===== src/rtl/styler_pkg.sv =====
// styler_pkg: shared definitions for the styler pixel path.
//   CELL_WIDTH : default character-cell row width in pixels (16)
//   COLOR_W    : width of a colour index (4)
//   cell_t     : one styled row as it travels hold -> active
//                {bitmap, last[, fg, bg]}
// Colour fields exist only when STYLER_SHIFTER_COLOR_EN is defined.
package styler_pkg;

  localparam int CELL_WIDTH = 16;
  localparam int COLOR_W    = 4;

  typedef struct packed {
    logic [CELL_WIDTH-1:0] bitmap;
    logic                  last;
`ifdef STYLER_SHIFTER_COLOR_EN
    logic [COLOR_W-1:0]    fg;
    logic [COLOR_W-1:0]    bg;
`endif
  } cell_t;

endpackage


===== src/rtl/styler_shifter_hold.sv =====
// styler_shifter_hold: one-entry holding register in front of the shifter.
// Ports:
//   clk, rst_n  : clock, asynchronous active-low reset
//   push        : upstream valid
//   ready       : entry is free (~holdValid); depends only on state
//   cellIn      : row offered by upstream
//   pop         : downstream takes the entry this cycle
//   holdValid   : entry is occupied
//   cellOut     : stored row
// Handshake: a row is taken on a cycle where push & ready are both high;
// push must hold cellIn stable until then. push and pop can never both
// act in one cycle because pop needs holdValid=1 and push needs ready=1.
module styler_shifter_hold
  import styler_pkg::*;
(
  input  logic  clk,
  input  logic  rst_n,
  input  logic  push,
  output logic  ready,
  input  cell_t cellIn,
  input  logic  pop,
  output logic  holdValid,
  output cell_t cellOut
);

  assign ready = ~holdValid;

  always_ff @(posedge clk or negedge rst_n) begin
    if (!rst_n) begin
      holdValid <= 1'b0;
      cellOut   <= '0;
    end else if (push && ready) begin
      holdValid <= 1'b1;
      cellOut   <= cellIn;
    end else if (pop) begin
      holdValid <= 1'b0;
    end
  end

endmodule


===== src/rtl/styler_shifter.sv =====
// styler_shifter: pixel serializer behind the combinational styler.
// Takes one styled row per valid/ready transfer into a hold register, moves
// it into an active shift register and emits one pixel per pix_en cycle.
// The hold register lets the next row load on the same enable that
// consumes the final pixel, so output is gap-free across cells.
// Optional feature macro: STYLER_SHIFTER_COLOR_EN adds in_fg/in_bg and
// pix_fg/pix_bg; colour indices travel with the row.
// Parameters:
//   WIDTH     : pixels per row, power of two in 2..16
//   MSB_FIRST : 1 emits bitmap[WIDTH-1] first, 0 emits bitmap[0] first
// Ports:
//   clk, rst_n           : clock, asynchronous active-low reset
//   in_valid/in_ready    : row handshake; a row is taken when both are high,
//                          and in_valid holds the row stable until then.
//                          in_ready = ~hold_valid (no path from pix_en)
//   in_bitmap, in_last   : row pixels, row ends the current line
//   in_fg, in_bg         : colour indices (colour builds)
//   pix_en               : pixel-rate enable
//   pix_out, pix_valid   : current pixel (0 when invalid), pixel present
//   pix_fg, pix_bg       : current colours, 0 when invalid (colour builds)
//   pix_eol              : current pixel is the last of an in_last row
//   underrun, clr_underrun : sticky mid-line starvation flag and its clear
module styler_shifter
  import styler_pkg::*;
#(
  parameter int WIDTH     = CELL_WIDTH,
  parameter bit MSB_FIRST = 1'b1
) (
  input  logic               clk,
  input  logic               rst_n,
  input  logic               in_valid,
  output logic               in_ready,
  input  logic [WIDTH-1:0]   in_bitmap,
  input  logic               in_last,
`ifdef STYLER_SHIFTER_COLOR_EN
  input  logic [COLOR_W-1:0] in_fg,
  input  logic [COLOR_W-1:0] in_bg,
  output logic [COLOR_W-1:0] pix_fg,
  output logic [COLOR_W-1:0] pix_bg,
`endif
  input  logic               pix_en,
  output logic               pix_out,
  output logic               pix_valid,
  output logic               pix_eol,
  output logic               underrun,
  input  logic               clr_underrun
);

  localparam int                CNT_W    = $clog2(WIDTH);
  localparam logic [CNT_W-1:0] LAST_CNT = CNT_W'(WIDTH - 1);

  cell_t            cellIn;
  cell_t            holdCell;
  logic             holdValid;
  logic             holdReady;

  logic [WIDTH-1:0] shiftReg;
  logic [WIDTH-1:0] shiftNext;
  logic [CNT_W-1:0] cnt;
  logic             actValid;
  logic             actLast;
  logic             atLast;
  logic             xfer;
  logic             outBit;
  logic             lineActive;
`ifdef STYLER_SHIFTER_COLOR_EN
  logic [COLOR_W-1:0] actFg;
  logic [COLOR_W-1:0] actBg;
`endif

  // Rows narrower than CELL_WIDTH sit in the low bits of the cell.
  always_comb begin
    cellIn                    = '0;
    cellIn.bitmap[WIDTH-1:0]  = in_bitmap;
    cellIn.last               = in_last;
`ifdef STYLER_SHIFTER_COLOR_EN
    cellIn.fg                 = in_fg;
    cellIn.bg                 = in_bg;
`endif
  end

  styler_shifter_hold u_hold (
    .clk       (clk),
    .rst_n     (rst_n),
    .push      (in_valid),
    .ready     (holdReady),
    .cellIn    (cellIn),
    .pop       (xfer),
    .holdValid (holdValid),
    .cellOut   (holdCell)
  );

  assign in_ready = holdReady;

  assign atLast = (cnt == LAST_CNT);
  // Load when active is empty, or on the enable that consumes its final
  // pixel so the next row's first pixel follows with no bubble.
  assign xfer   = holdValid & (~actValid | (pix_en & atLast));

  always_comb begin
    if (MSB_FIRST) begin
      shiftNext = {shiftReg[WIDTH-2:0], 1'b0};
      outBit    = shiftReg[WIDTH-1];
    end else begin
      shiftNext = {1'b0, shiftReg[WIDTH-1:1]};
      outBit    = shiftReg[0];
    end
  end

  always_ff @(posedge clk or negedge rst_n) begin
    if (!rst_n) begin
      shiftReg <= '0;
      cnt      <= '0;
      actValid <= 1'b0;
      actLast  <= 1'b0;
`ifdef STYLER_SHIFTER_COLOR_EN
      actFg    <= '0;
      actBg    <= '0;
`endif
    end else if (xfer) begin
      shiftReg <= holdCell.bitmap[WIDTH-1:0];
      cnt      <= '0;
      actValid <= 1'b1;
      actLast  <= holdCell.last;
`ifdef STYLER_SHIFTER_COLOR_EN
      actFg    <= holdCell.fg;
      actBg    <= holdCell.bg;
`endif
    end else if (actValid && pix_en) begin
      if (atLast) begin
        actValid <= 1'b0;
      end else begin
        shiftReg <= shiftNext;
        cnt      <= cnt + 1'b1;
      end
    end
  end

  assign pix_valid = actValid;
  assign pix_out   = actValid & outBit;
  assign pix_eol   = actValid & actLast & atLast;
`ifdef STYLER_SHIFTER_COLOR_EN
  assign pix_fg    = actValid ? actFg : '0;
  assign pix_bg    = actValid ? actBg : '0;
`endif

  // A line is in progress from its first row load until its EOL pixel is
  // consumed; a load in that same cycle starts the next line.
  always_ff @(posedge clk or negedge rst_n) begin
    if (!rst_n) begin
      lineActive <= 1'b0;
    end else if (xfer) begin
      lineActive <= 1'b1;
    end else if (pix_eol && pix_en) begin
      lineActive <= 1'b0;
    end
  end

  // Starvation inside a line is an error; enables between lines are
  // blanking. A new event outranks a simultaneous clear.
  always_ff @(posedge clk or negedge rst_n) begin
    if (!rst_n) begin
      underrun <= 1'b0;
    end else if (pix_en && lineActive && !actValid) begin
      underrun <= 1'b1;
    end else if (clr_underrun) begin
      underrun <= 1'b0;
    end
  end

endmodule


===== config.mk =====
export PLATFORM = asap7
export DESIGN_NAME = styler_shifter
export DESIGN_NICKNAME = d
export VERILOG_FILES = /design/src/rtl/styler_pkg.sv /design/src/rtl/styler_shifter_hold.sv /design/src/rtl/styler_shifter.sv
export SDC_FILE = /design/constraint.sdc
export NUM_CORES = 1
export LEC_CHECK = 0
export ABC_AREA = 0
export BUFFER_PORTS_ARGS = -buffer_cell BUFx2_ASAP7_75t_R
export CAP_MARGIN = 10
export CORE_MARGIN = 2
export CORE_UTILIZATION = 40
export CORNER = BC
export DETAILED_ROUTE_END_ITERATION = 8
export GPL_ROUTABILITY_DRIVEN = 0
export GPL_TIMING_DRIVEN = 0
export PLACE_DENSITY_LB_ADDON = 0.05
export SLEW_MARGIN = 40
export SYNTH_ARGS = -nofsm -noshare
export SYNTH_HDL_FRONTEND = slang
export SYNTH_SLANG_ARGS = --single-unit

===== constraint.sdc =====
# times in ps, capacitances in fF
create_clock -name clk -period 385 [get_ports clk]
set_input_delay 115.5 -clock clk [delete_from_list [all_inputs] [get_ports clk]]
set_output_delay 115.5 -clock clk [all_outputs]
set_load 5 [all_outputs]

==> metrics.yaml, run 1 <==
outcome:
  status: "completed"
job:
  maxCapViolCount: 0
cells_and_area:
  drive_gt1_share_pct: 24.0
  multi_input_area_um2: 12.3
  ff_latch_area_um2: 15.9
  n_antenna_cell: 0
  nNetsFinal: 283
  area_growth_pct: 20.9
  fillers: 432
  fin_util_pct: 50.9
floorplan:
  fp.coreArea_um2: 72.3
  initial_core_util_pct: 42.1
  die-height_um: 12.7
  rows: 31
  dieArea_um2: 162
  io_pins: 27
  die_w_um: 12.7
place:
  port_buffers: 26
  dp_hpwl_um: 404
  place_ws_ps: 123
worst_setup_path:
  end_kind: "output pin"
  cp_slowest_stage_delay_ps: 57
  worstPathRequired_ps: 270
  reg2reg_from: "cnt[0]$_DFFE_PN0P_"
  slowest_stage: "DFFASRHQNx1"
  crit_family: "buffers and inverters"
  critPathLaunch: "pix_valid$_DFFE_PN0P_"
  crit_chain: "INVx1, BUFx2, BUFx2"
  critPathKind: "reg -> out"
  cp_common_cell: "BUFx2"
  worstPathMaxFanout: 10
  start_kind: "flop"
  path_buf_inv: 3
  worst_ep_arrival_time_ps: 196
logic_synthesis:
  avgSynthCellArea_um2: 0.163
  synth_area_um2: 30.4
  synthDistinctLibCells: 26
  synth_cells: 187
  synth.ff_latch_count: 42
  yosys_warnings: 1
  yosysSeqAreaShare_pct: 52.3
sta:
  grt_setup_unrepaired: "false"
  min_period_over_period_pct: 80.8
  worst_pin_slew_ps: 139
  skew_ps: 5.33
  fin_ws_ps: 73.9
  period_needed_ps: 311
  slew_headroom_pct: 56.7
  setup-violations-final: 0
  fin_setup_tns_ps: 0
  slew_violations: 0
  fmax_ghz: 3.21
  hold_violations: 0
cts:
  ctsResizeCount: 0
  postCtsHoldBufs: 0
  cts_num_sinks: 42
  cts-buffers-inserted: 5
  clock_path_buffers: 2
  clock_latency_ps: 42
  htreeDepth: 2
  cts_setup_buffers: 0
  ctsRootBufferMaster: "BUFx2"
  clk_pin_slew_ps: 30
  cts_tree: "done"
drt:
  m2Wirelength_um: 247
  wl_m3_um: 250
  firstDrtPassIters: 3
  ant_nets: 0
  drt-initial-drc-count: 72
  drc: 0
  routed_via_density: 6.01
  vias: 1946
  wl_per_cell_um: 1.74
  totalWireLength_um: 564
  top_layer: "M5"
  dr_wl_m4_um: 51
global_routing:
  grt_pass1_vias: 1871
  grt_pass1_wl_um: 921
  grt_max_degree: 43
  grtUsageTotal_pct: 4.35
  grt.overflow.total: 0
min_path:
  hp-start: "cnt[3]$_DFFE_PN0P_"
  hp-class: "reg -> reg"
power:
  cellPowerDensity_nw_per_um2: 20000
  peakVddDrop_v: 0.00313
  leakage_nw: 18.1
## stage by stage
stage               total power (W)  cell area [um^2]  hold WS (ps)  cells
floorplan                  0.000596              32.2          38.0    228
global placement           0.000634              35.9          39.9    316
detailed placement         0.000636              35.9          40.1    316
CTS                        0.000739              36.8          40.5    324
global route               0.000762              36.8          42.2    324
finish                     0.000735              36.8          40.4    324
## report_power, final
group	switching, W	internal [W]	total (W)	leakage (nW)
Sequential	0.0000561	0.000273	0.000330	5.00
Clock	0.0000569	0.0000487	0.000106	0.663
Combinational	0.000143	0.000156	0.000299	12.4
Total	0.000256	0.000478	0.000735	18.1
## cell usage in the layout (no fill, tap or decap), types with 2 or more instances in the layout
| cell type | Yosys | layout |
|---|---|---|
| DFFASRHQNx1 | 42 | 42 |
| TIEHIx1 | 1 | 42 |
| BUFx2 | 9 | 40 |
| AO21x1 | 33 | 33 |
| NOR2x1 | 18 | 18 |
| AND4x1 | 16 | 16 |
| OAI21x1 | 16 | 16 |
| OR3x1 | 15 | 15 |
| INVx1 | 8 | 8 |
| OA21x2 | 4 | 4 |
| NAND2x1 | 3 | 3 |
| NOR2x2 | 3 | 3 |
| BUFx12f | 3 | 3 |
| OR4x1 | 2 | 2 |
| BUFx6f | 2 | 2 |
| AOI21x1 | 2 | 2 |
## cells in the mapped netlist
library cell  number  area share, %
AND2x2             1           0.29
AND4x1            16            5.4
AO21x1            33            9.5
AO32x1             1           0.38
AOI21x1            2           0.77
BUFx12f            3            2.6
BUFx2              9            2.2
BUFx3              1           0.29
BUFx6f             2           0.96
DFFASRHQNx1       42             52
INVx1              8            1.1
NAND2x1            3           0.86
NAND3x2            1           0.96
NOR2x1            18            5.2
NOR2x2             3            1.4
NOR3x1             1           0.53
NOR3x2             1           0.96
OA211x2            1           0.38
OA21x2             4            1.3
OAI21x1           16            6.1
OR2x2              1           0.29
OR3x1             15            4.3
OR4x1              2           0.67
TIEHIx1            1           0.14
XNOR2x2            1           0.53
XOR2x2             1           0.53
## final cells by class
| class | count | share of cell area [%] |
|---|---|---|
| tap | 62 | 4.91 |
| clock inverter | 1 | 0.238 |
| tie | 42 | 4.99 |
| clock buffer | 7 | 2.10 |
| multi-input combinational | 121 | 33.4 |
| sequential | 42 | 43.3 |
| inverter | 8 | 0.951 |
| buffer | 15 | 4.95 |
| timing repair buffer | 26 | 5.15 |
## layer usage
layer	up-vias	track usage, %
M1	755	-
M2	1101	9.92
M3	79	8.03
M4	11	2.28
M5	0	1.09
M6	0	0
M7	-	0
## kinds of logic after synthesis
kind of cell / share of synthesized area [%]
compound gates: 18.5
xor+xnor: 1.05
buf+inv: 7.14
flops: 52.3
other cells: 0.144
simple gates: 20.8
## worst paths after layout
path,to,slack [ps],cells after the start
min in group asynchronous,underrun$_DFFE_PN0P_,97,1
max,pix_valid,74,3
max reg2reg,shiftReg[12]$_DFFE_PN0P_,175,7
min,cnt[3]$_DFFE_PN0P_,40,1
min reg2reg,cnt[3]$_DFFE_PN0P_,40,1
max in group asynchronous,u_hold.cellOut[1]$_DFFE_PN0P_,259,1
## sequential cells by signal, summed over array words and instances, names as in the netlist
name              count
actLast               1
pix_valid             1
lineActive            1
u_hold.cellOut       17
underrun              1
u_hold.holdValid      1
shiftReg             16
cnt                   4
## worst register-to-register path, delay by kind of cell (launching register included)
family,cells,stage delay (ps)
buffers and inverters,3,53
flip-flops,1,59
AND/OR/NAND/NOR,2,58
AO/OA/AOI/OAI,2,28
(Power assumes the default switching activity.)
==> inputs of run 2 (changes only) <==
==> constraint.sdc (replaced) <==
# times in ps, capacitances in fF
create_clock -name clk -period 255 [get_ports clk]
set_input_delay 76.5 -clock clk [delete_from_list [all_inputs] [get_ports clk]]
set_output_delay 76.5 -clock clk [all_outputs]
set_load 5 [all_outputs]
==> run 2 against run 1 <==
Against the previous run: routed wire length grew 0.53%; core utilization rose by 0.77 points; clock skew shrank 0.13 ps; register-to-register slack worse by 130 ps; critical path depth grew 1; cell area increased by 1.5%; die area did not move; sequential power is 49% higher; clock power grew 51%; largest power group unchanged.
==> metrics.yaml, run 2 (synthesis results as in run 1) <==
global_routing:
  grt.overflow.total: 0  # unchanged
  grt_pass1_wl_um: 925  # +0.43%
  grtUsageTotal_pct: 4.37  # +0.021 points
  grt_max_degree: 43  # unchanged
  grt_pass1_vias: 1884  # +0.69%
power:
  p_sw_w: 0.000392  # +53%
  leakage_nw: 18.7  # +3.6%
  cellPowerDensity_nw_per_um2: 30300  # +52%
  peakVddDrop_v: 0.00474  # +52%
  switching_share_pct: 34.7  # -0.23 points
  p_clk_share_pct: 14.1  # -0.3 points
  p_int_w: 0.000739  # +54%
  p_total_w: 0.00113  # +54%
  p_comb_share_pct: 42.5  # +1.7 points
  power_frac_seq_pct: 43.4  # -1.5 points
drt:
  vias: 1961  # +0.77%
  drt-initial-drc-count: 62  # -14%
  wl_per_cell_um: 1.72  # -1.3%
  top_layer: "M5"
  m2Wirelength_um: 246  # -0.40%
  wl_m3_um: 253  # +1.2%
  drc: 0  # unchanged
  totalWireLength_um: 567  # +0.53%
  dr_wl_m4_um: 53  # +3.9%
  routed_via_density: 5.94  # -1.1%
  firstDrtPassIters: 2  # -1
  ant_nets: 0  # unchanged
cts:
  clock_path_buffers: 2  # unchanged
  ctsRootBufferMaster: "BUFx2"
  clock_latency_ps: 42  # about the same
  clk_pin_slew_ps: 29  # about the same
  cts_tree: "done"
  cts_num_sinks: 42  # unchanged
  htreeDepth: 2  # unchanged
  cts-buffers-inserted: 5  # unchanged
sta:
  skew_ps: 5.19  # -0.131 ps
  period_needed_ps: 248
  worst_pin_slew_ps: 139  # +0.254 ps
  hold_violations: 0  # unchanged
  grt_setup_unrepaired: "false"
  slew_violations: 0  # unchanged
  setup-violations-final: 0  # unchanged
  fin_setup_tns_ps: 0  # unchanged
  min_period_over_period_pct: 97.4
  slew_headroom_pct: 56.6  # -0.079 points
  fmax_ghz: 4.03
cells_and_area:
  area_growth_pct: 22.7
  largest_reg_flops: 17  # unchanged
  nNetsFinal: 289  # +2.1%
  n_antenna_cell: 0  # unchanged
  layout_common_cells: "42 x DFFASRHQNx1, 42 x TIEHIx1, 39 x BUFx2"
  final_cells: 330  # +1.9%
  top_regs: "u_hold.cellOut (17), shiftReg (16), cnt (4)"
  top_register: "u_hold.cellOut"
  stdcell_area_um2: 37.3  # +1.5%
  drive_gt1_share_pct: 26.1  # +2.1 points
job:
  maxCapViolCount: 0  # unchanged
floorplan:
  dieArea_um2: 162  # unchanged
  rows: 31  # unchanged
  fp.coreArea_um2: 72.3  # unchanged
  die-height_um: 12.7  # unchanged
  die_w_um: 12.7  # unchanged
  initial_core_util_pct: 42.1  # unchanged
  io_pins: 27  # unchanged
place:
  placed_area_um2: 35.9  # unchanged
  port_buffers: 26  # unchanged
  dp_cells: 316  # unchanged
  dp_hpwl_um: 404  # unchanged
worst_setup_path:
  worstPathMaxFanout: 6  # -4
  start_kind: "flop"
  worst_ep_arrival_time_ps: 172  # -24 ps
  worstPathRequired_ps: 179  # -91 ps
  reg2regPathDepth: 8  # +1
  end_kind: "output pin"
  critPathKind: "reg -> out"
min_path:
  hp-class: "reg -> reg"
  hold_depth: 1  # unchanged
outcome:
  status: "completed"
## run 2: cell count changes in the layout (fill, tap and decap cells not counted)
cell   previous run  this run
BUFx3             1         8
BUFx2            40        39
INVx1             8         7
INVx2             0         1
## run 2: final timing paths
| path | startpoint | end | slack, ps |
|---|---|---|---|
| setup / recovery | cnt[3]$_DFFE_PN0P_ | pix_eol | 7 |
| hold / removal | cnt[3]$_DFFE_PN0P_ | cnt[3]$_DFFE_PN0P_ | 40 |
| setup reg to reg | cnt[3]$_DFFE_PN0P_ | shiftReg[12]$_DFFE_PN0P_ | 43 |
| hold reg to reg | cnt[3]$_DFFE_PN0P_ | cnt[3]$_DFFE_PN0P_ | 40 |
| max in group asynchronous | rst_n | u_hold.cellOut[1]$_DFFE_PN0P_ | 168 |
| min in group asynchronous | rst_n | underrun$_DFFE_PN0P_ | 58 |
## run 2: metal layers
metal / vias to the layer above / GRT usage [%]
M3: 80 / 8.12
M2: 1103 / 9.92
M4: 11 / 2.28
M6: 0 / 0
M1: 767 / -
M7: - / 0
M5: 0 / 1.09
## run 2: per-stage QoR
step	setup WS [ps]	utilization, %	hold WS [ps]
after floorplan	56.5	-	38.0
after global placement	31.9	49.7	39.9
after detailed placement	31.5	49.7	40.1
after CTS	0.333	51.4	40.5
after global routing	1.05	51.6	42.1
final	6.72	51.6	40.3
## run 2: what timing repair did
item,in CTS,in global routing
setup endpoints to repair,2,1
resized for setup,1,1
hold buffers,0,0
pin swaps,0,0
setup buffers,4,2
## run 2: layout make-up
cell class                 count  area, um^2
tie                           42        1.84
sequential                    42        15.9
multi-input combinational    121        12.3
inverter                       8       0.365
timing repair buffer          32        2.43
tap                           62        1.81
buffer                        15        1.82
clock buffer                   7       0.773
clock inverter                 1      0.0875
fill                         438        35.0
## run 2: worst max-delay path, stage by stage, from the launching register on
cell and delay, ps:
DFFASRHQNx1 50, OR4x1 31, BUFx6f 16, NOR3x1 13, BUFx3 20
## run 2: power groups by stage
| stage | Combinational [W] | Clock [W] | Sequential (W) |
|---|---|---|---|
| global placement | 0.000451 | 0 | 0.000506 |
| finish | 0.000480 | 0.000160 | 0.000491 |
| global route | 0.000504 | 0.000168 | 0.000499 |
| floorplan | 0.000402 | 0 | 0.000497 |
| detailed placement | 0.000454 | 0 | 0.000506 |
| CTS | 0.000477 | 0.000162 | 0.000491 |
==> inputs of run 3 (changes only) <==
--- a/config.mk
+++ b/config.mk
@@ -8,8 +8,10 @@
 export ABC_AREA = 0
 export BUFFER_PORTS_ARGS = -buffer_cell BUFx2_ASAP7_75t_R
 export CAP_MARGIN = 10
+export CELL_PAD_IN_SITES_DETAIL_PLACEMENT = 1
+export CELL_PAD_IN_SITES_GLOBAL_PLACEMENT = 2
 export CORE_MARGIN = 2
-export CORE_UTILIZATION = 40
+export CORE_UTILIZATION = 37
 export CORNER = BC
 export DETAILED_ROUTE_END_ITERATION = 8
 export GPL_ROUTABILITY_DRIVEN = 0
==> run 3 against run 2 <==
Against the previous run: register-to-register slack improved by 14 ps; routed wire length grew 4.1%; critical path depth stayed put; first-iteration DRC count up 71%; sequential power barely moved; count of clock-buffer cells in the layout unchanged; via count unchanged; die area grew 5.5%; total power decreased by 4.7%; hold slack hardly changed; critical endpoint unchanged; largest power group unchanged.
==> metrics.yaml, run 3 (synthesis results as in run 1) <==
drt:
  wl_m3_um: 270  # +6.7%
  vias: 1961  # unchanged
  totalWireLength_um: 590  # +4.1%
  ant_nets: 0  # unchanged
  drt-initial-drc-count: 106  # +71%
  wl_per_cell_um: 1.79  # +4.4%
  routed_via_density: 5.96  # +0.30%
  firstDrtPassIters: 3  # +1
  drc: 0  # unchanged
  dr_wl_m4_um: 58  # +9.4%
  m2Wirelength_um: 246  # unchanged
global_routing:
  top_usage_layer: "M2"
  gr-usage-m4_pct: 2.37  # +0.086 points
  grt_pass1_vias: 1944  # +3.2%
  grtUsageTotal_pct: 4.56  # +0.19 points
  gr-usage-m3_pct: 8.18  # +0.060 points
  grt_pass1_wl_um: 989  # +6.9%
  grt.overflow.total: 0  # unchanged
  grtUsagem2_pct: 10.7  # +0.78 points
  grt_max_degree: 43  # unchanged
floorplan:
  io_pins: 27  # unchanged
  dieArea_um2: 171  # +5.5%
  initial_core_util_pct: 39.3  # -2.8 points
  die_w_um: 13.1  # +2.7%
  fp.coreArea_um2: 77.4  # +7.1%
  die-height_um: 13.1  # +2.7%
  rows: 32  # +3.2%
sta:
  hold_violations: 0  # unchanged
  slew_headroom_pct: 57.2  # +0.58 points
  slew_violations: 0  # unchanged
  period_needed_ps: 248  # -0.346 ps
  whs_ps: 40.3  # -0.00280 ps
  fin_setup_tns_ps: 0  # unchanged
  setup-violations-final: 0  # unchanged
  worst_pin_slew_ps: 137  # -1.85 ps
  fin_ws_ps: 7.07  # +0.346 ps
  skew_ps: 3.43  # -1.76 ps
  fmax_ghz: 4.03  # +0.14%
  grt_setup_unrepaired: "false"
  min_period_over_period_pct: 97.2  # -0.14 points
cts:
  cts_tree: "done"
  clock_path_buffers: 2  # unchanged
  ctsRootBufferMaster: "BUFx2"
  postCtsHoldBufs: 0  # unchanged
  cts-buffers-inserted: 5  # unchanged
  clock_latency_ps: 39  # -3 ps
  cts_num_sinks: 42  # unchanged
  clk_pin_slew_ps: 26  # -4 ps
  htreeDepth: 2  # unchanged
cells_and_area:
  fin_util_pct: 47.6  # -4.0 points
  n_antenna_cell: 0  # unchanged
  drive_gt1_share_pct: 25.3  # -0.84 points
  fillers: 502  # +15%
  layout_common_cells: "42 x DFFASRHQNx1, 42 x TIEHIx1, 41 x BUFx2"
  area_growth_pct: 21.2
  final_cells: 329  # -0.30%
  top_register: "u_hold.cellOut"
  nNetsFinal: 287  # -0.69%
  top_regs: "u_hold.cellOut (17), shiftReg (16), cnt (4)"
  largest_reg_flops: 17  # unchanged
worst_setup_path:
  worst_ep_arrival_time_ps: 171  # about the same
  end_kind: "output pin"
  worstPathRequired_ps: 179  # about the same
  critPathLaunch: "cnt[3]$_DFFE_PN0P_"
  path_buf_inv: 2  # unchanged
  reg2reg_from: "cnt[3]$_DFFE_PN0P_"
  worstPathMaxFanout: 10  # +4
  crit_family: "flip-flops"
  slowest_stage: "DFFASRHQNx1"
  cp_slowest_stage_delay_ps: 49  # about the same
  critPathKind: "reg -> out"
  start_kind: "flop"
  crit_chain: "OR4x1, BUFx6f, NOR3x1, BUFx3"
min_path:
  hp-class: "reg -> reg"
  hp-start: "cnt[3]$_DFFE_PN0P_"
place:
  dp_cells: 318  # +0.63%
  place_ws_ps: 30.9  # -0.657 ps
  port_buffers: 26  # unchanged
  dp_hpwl_um: 433  # +7.2%
power:
  leakage_nw: 18.1  # -3.4%
  cellPowerDensity_nw_per_um2: 29200  # -3.5%
  peakVddDrop_v: 0.00523  # +10%
outcome:
  status: "completed"
job:
  maxCapViolCount: 0  # unchanged
-- run 3: changes by cell type in the layout (fill, tap and decap cells not counted) --
cell / previous run / this run
INVx4: 1 / 0
BUFx3: 8 / 6
BUFx8: 1 / 0
BUFx2: 39 / 41
BUFx12: 1 / 0
-- run 3: path summary, 6_finish.rpt --
check	endpoint	slack [ps]	cells past startpoint
worst min-delay path	cnt[3]$_DFFE_PN0P_	40	1
min in group asynchronous	underrun$_DFFE_PN0P_	56	1
worst max register to register	shiftReg[10]$_DFFE_PN0P_	57	7
worst min register to register	cnt[3]$_DFFE_PN0P_	40	1
worst max-delay path	pix_eol	7	4
max in group asynchronous	cnt[0]$_DFFE_PN0P_	169	1
-- run 3: where the power goes --
group	switching (W)	total, W	internal (W)
Sequential	0.0000775	0.000490	0.000413
Combinational	0.000227	0.000475	0.000248
Clock	0.0000752	0.000112	0.0000366
-- run 3: per-layer routing --
metal  vias to the layer above  share of wire [%]
M7                           -                  0
M1                         761                  -
M3                          70                 46
M4                          10                9.8
M6                           0                  0
M5                           0                2.4
M2                        1120                 42
-- run 3: layout make-up --
| class | instances | area [um^2] | area share, % |
|---|---|---|---|
| plain buffers | 15 | 1.82 | 4.94 |
| clock buffers | 7 | 0.510 | 1.38 |
| inverters | 8 | 0.365 | 0.989 |
| multi-input cells | 121 | 12.3 | 33.3 |
| flip-flops and latches | 42 | 15.9 | 43.2 |
| well taps | 64 | 1.87 | 5.06 |
| tie cells | 42 | 1.84 | 4.98 |
| repair buffers | 30 | 2.26 | 6.13 |
-- run 3: repair_timing --
action,in CTS,in global routing
setup endpoints to repair,2,1
pin swaps,0,1
gates resized for setup,2,0
setup buffers,3,1
cloned,0,0
-- run 3: per-stage QoR --
step / instance area (um^2) / power, W
6_report: 36.9 / 0.00108
3_3_place_gp: 36.0 / 0.000959
2_1_floorplan: 32.2 / 0.000900
5_1_grt: 36.9 / 0.00112
3_5_place_dp: 36.0 / 0.000963
4_1_cts: 36.8 / 0.00108
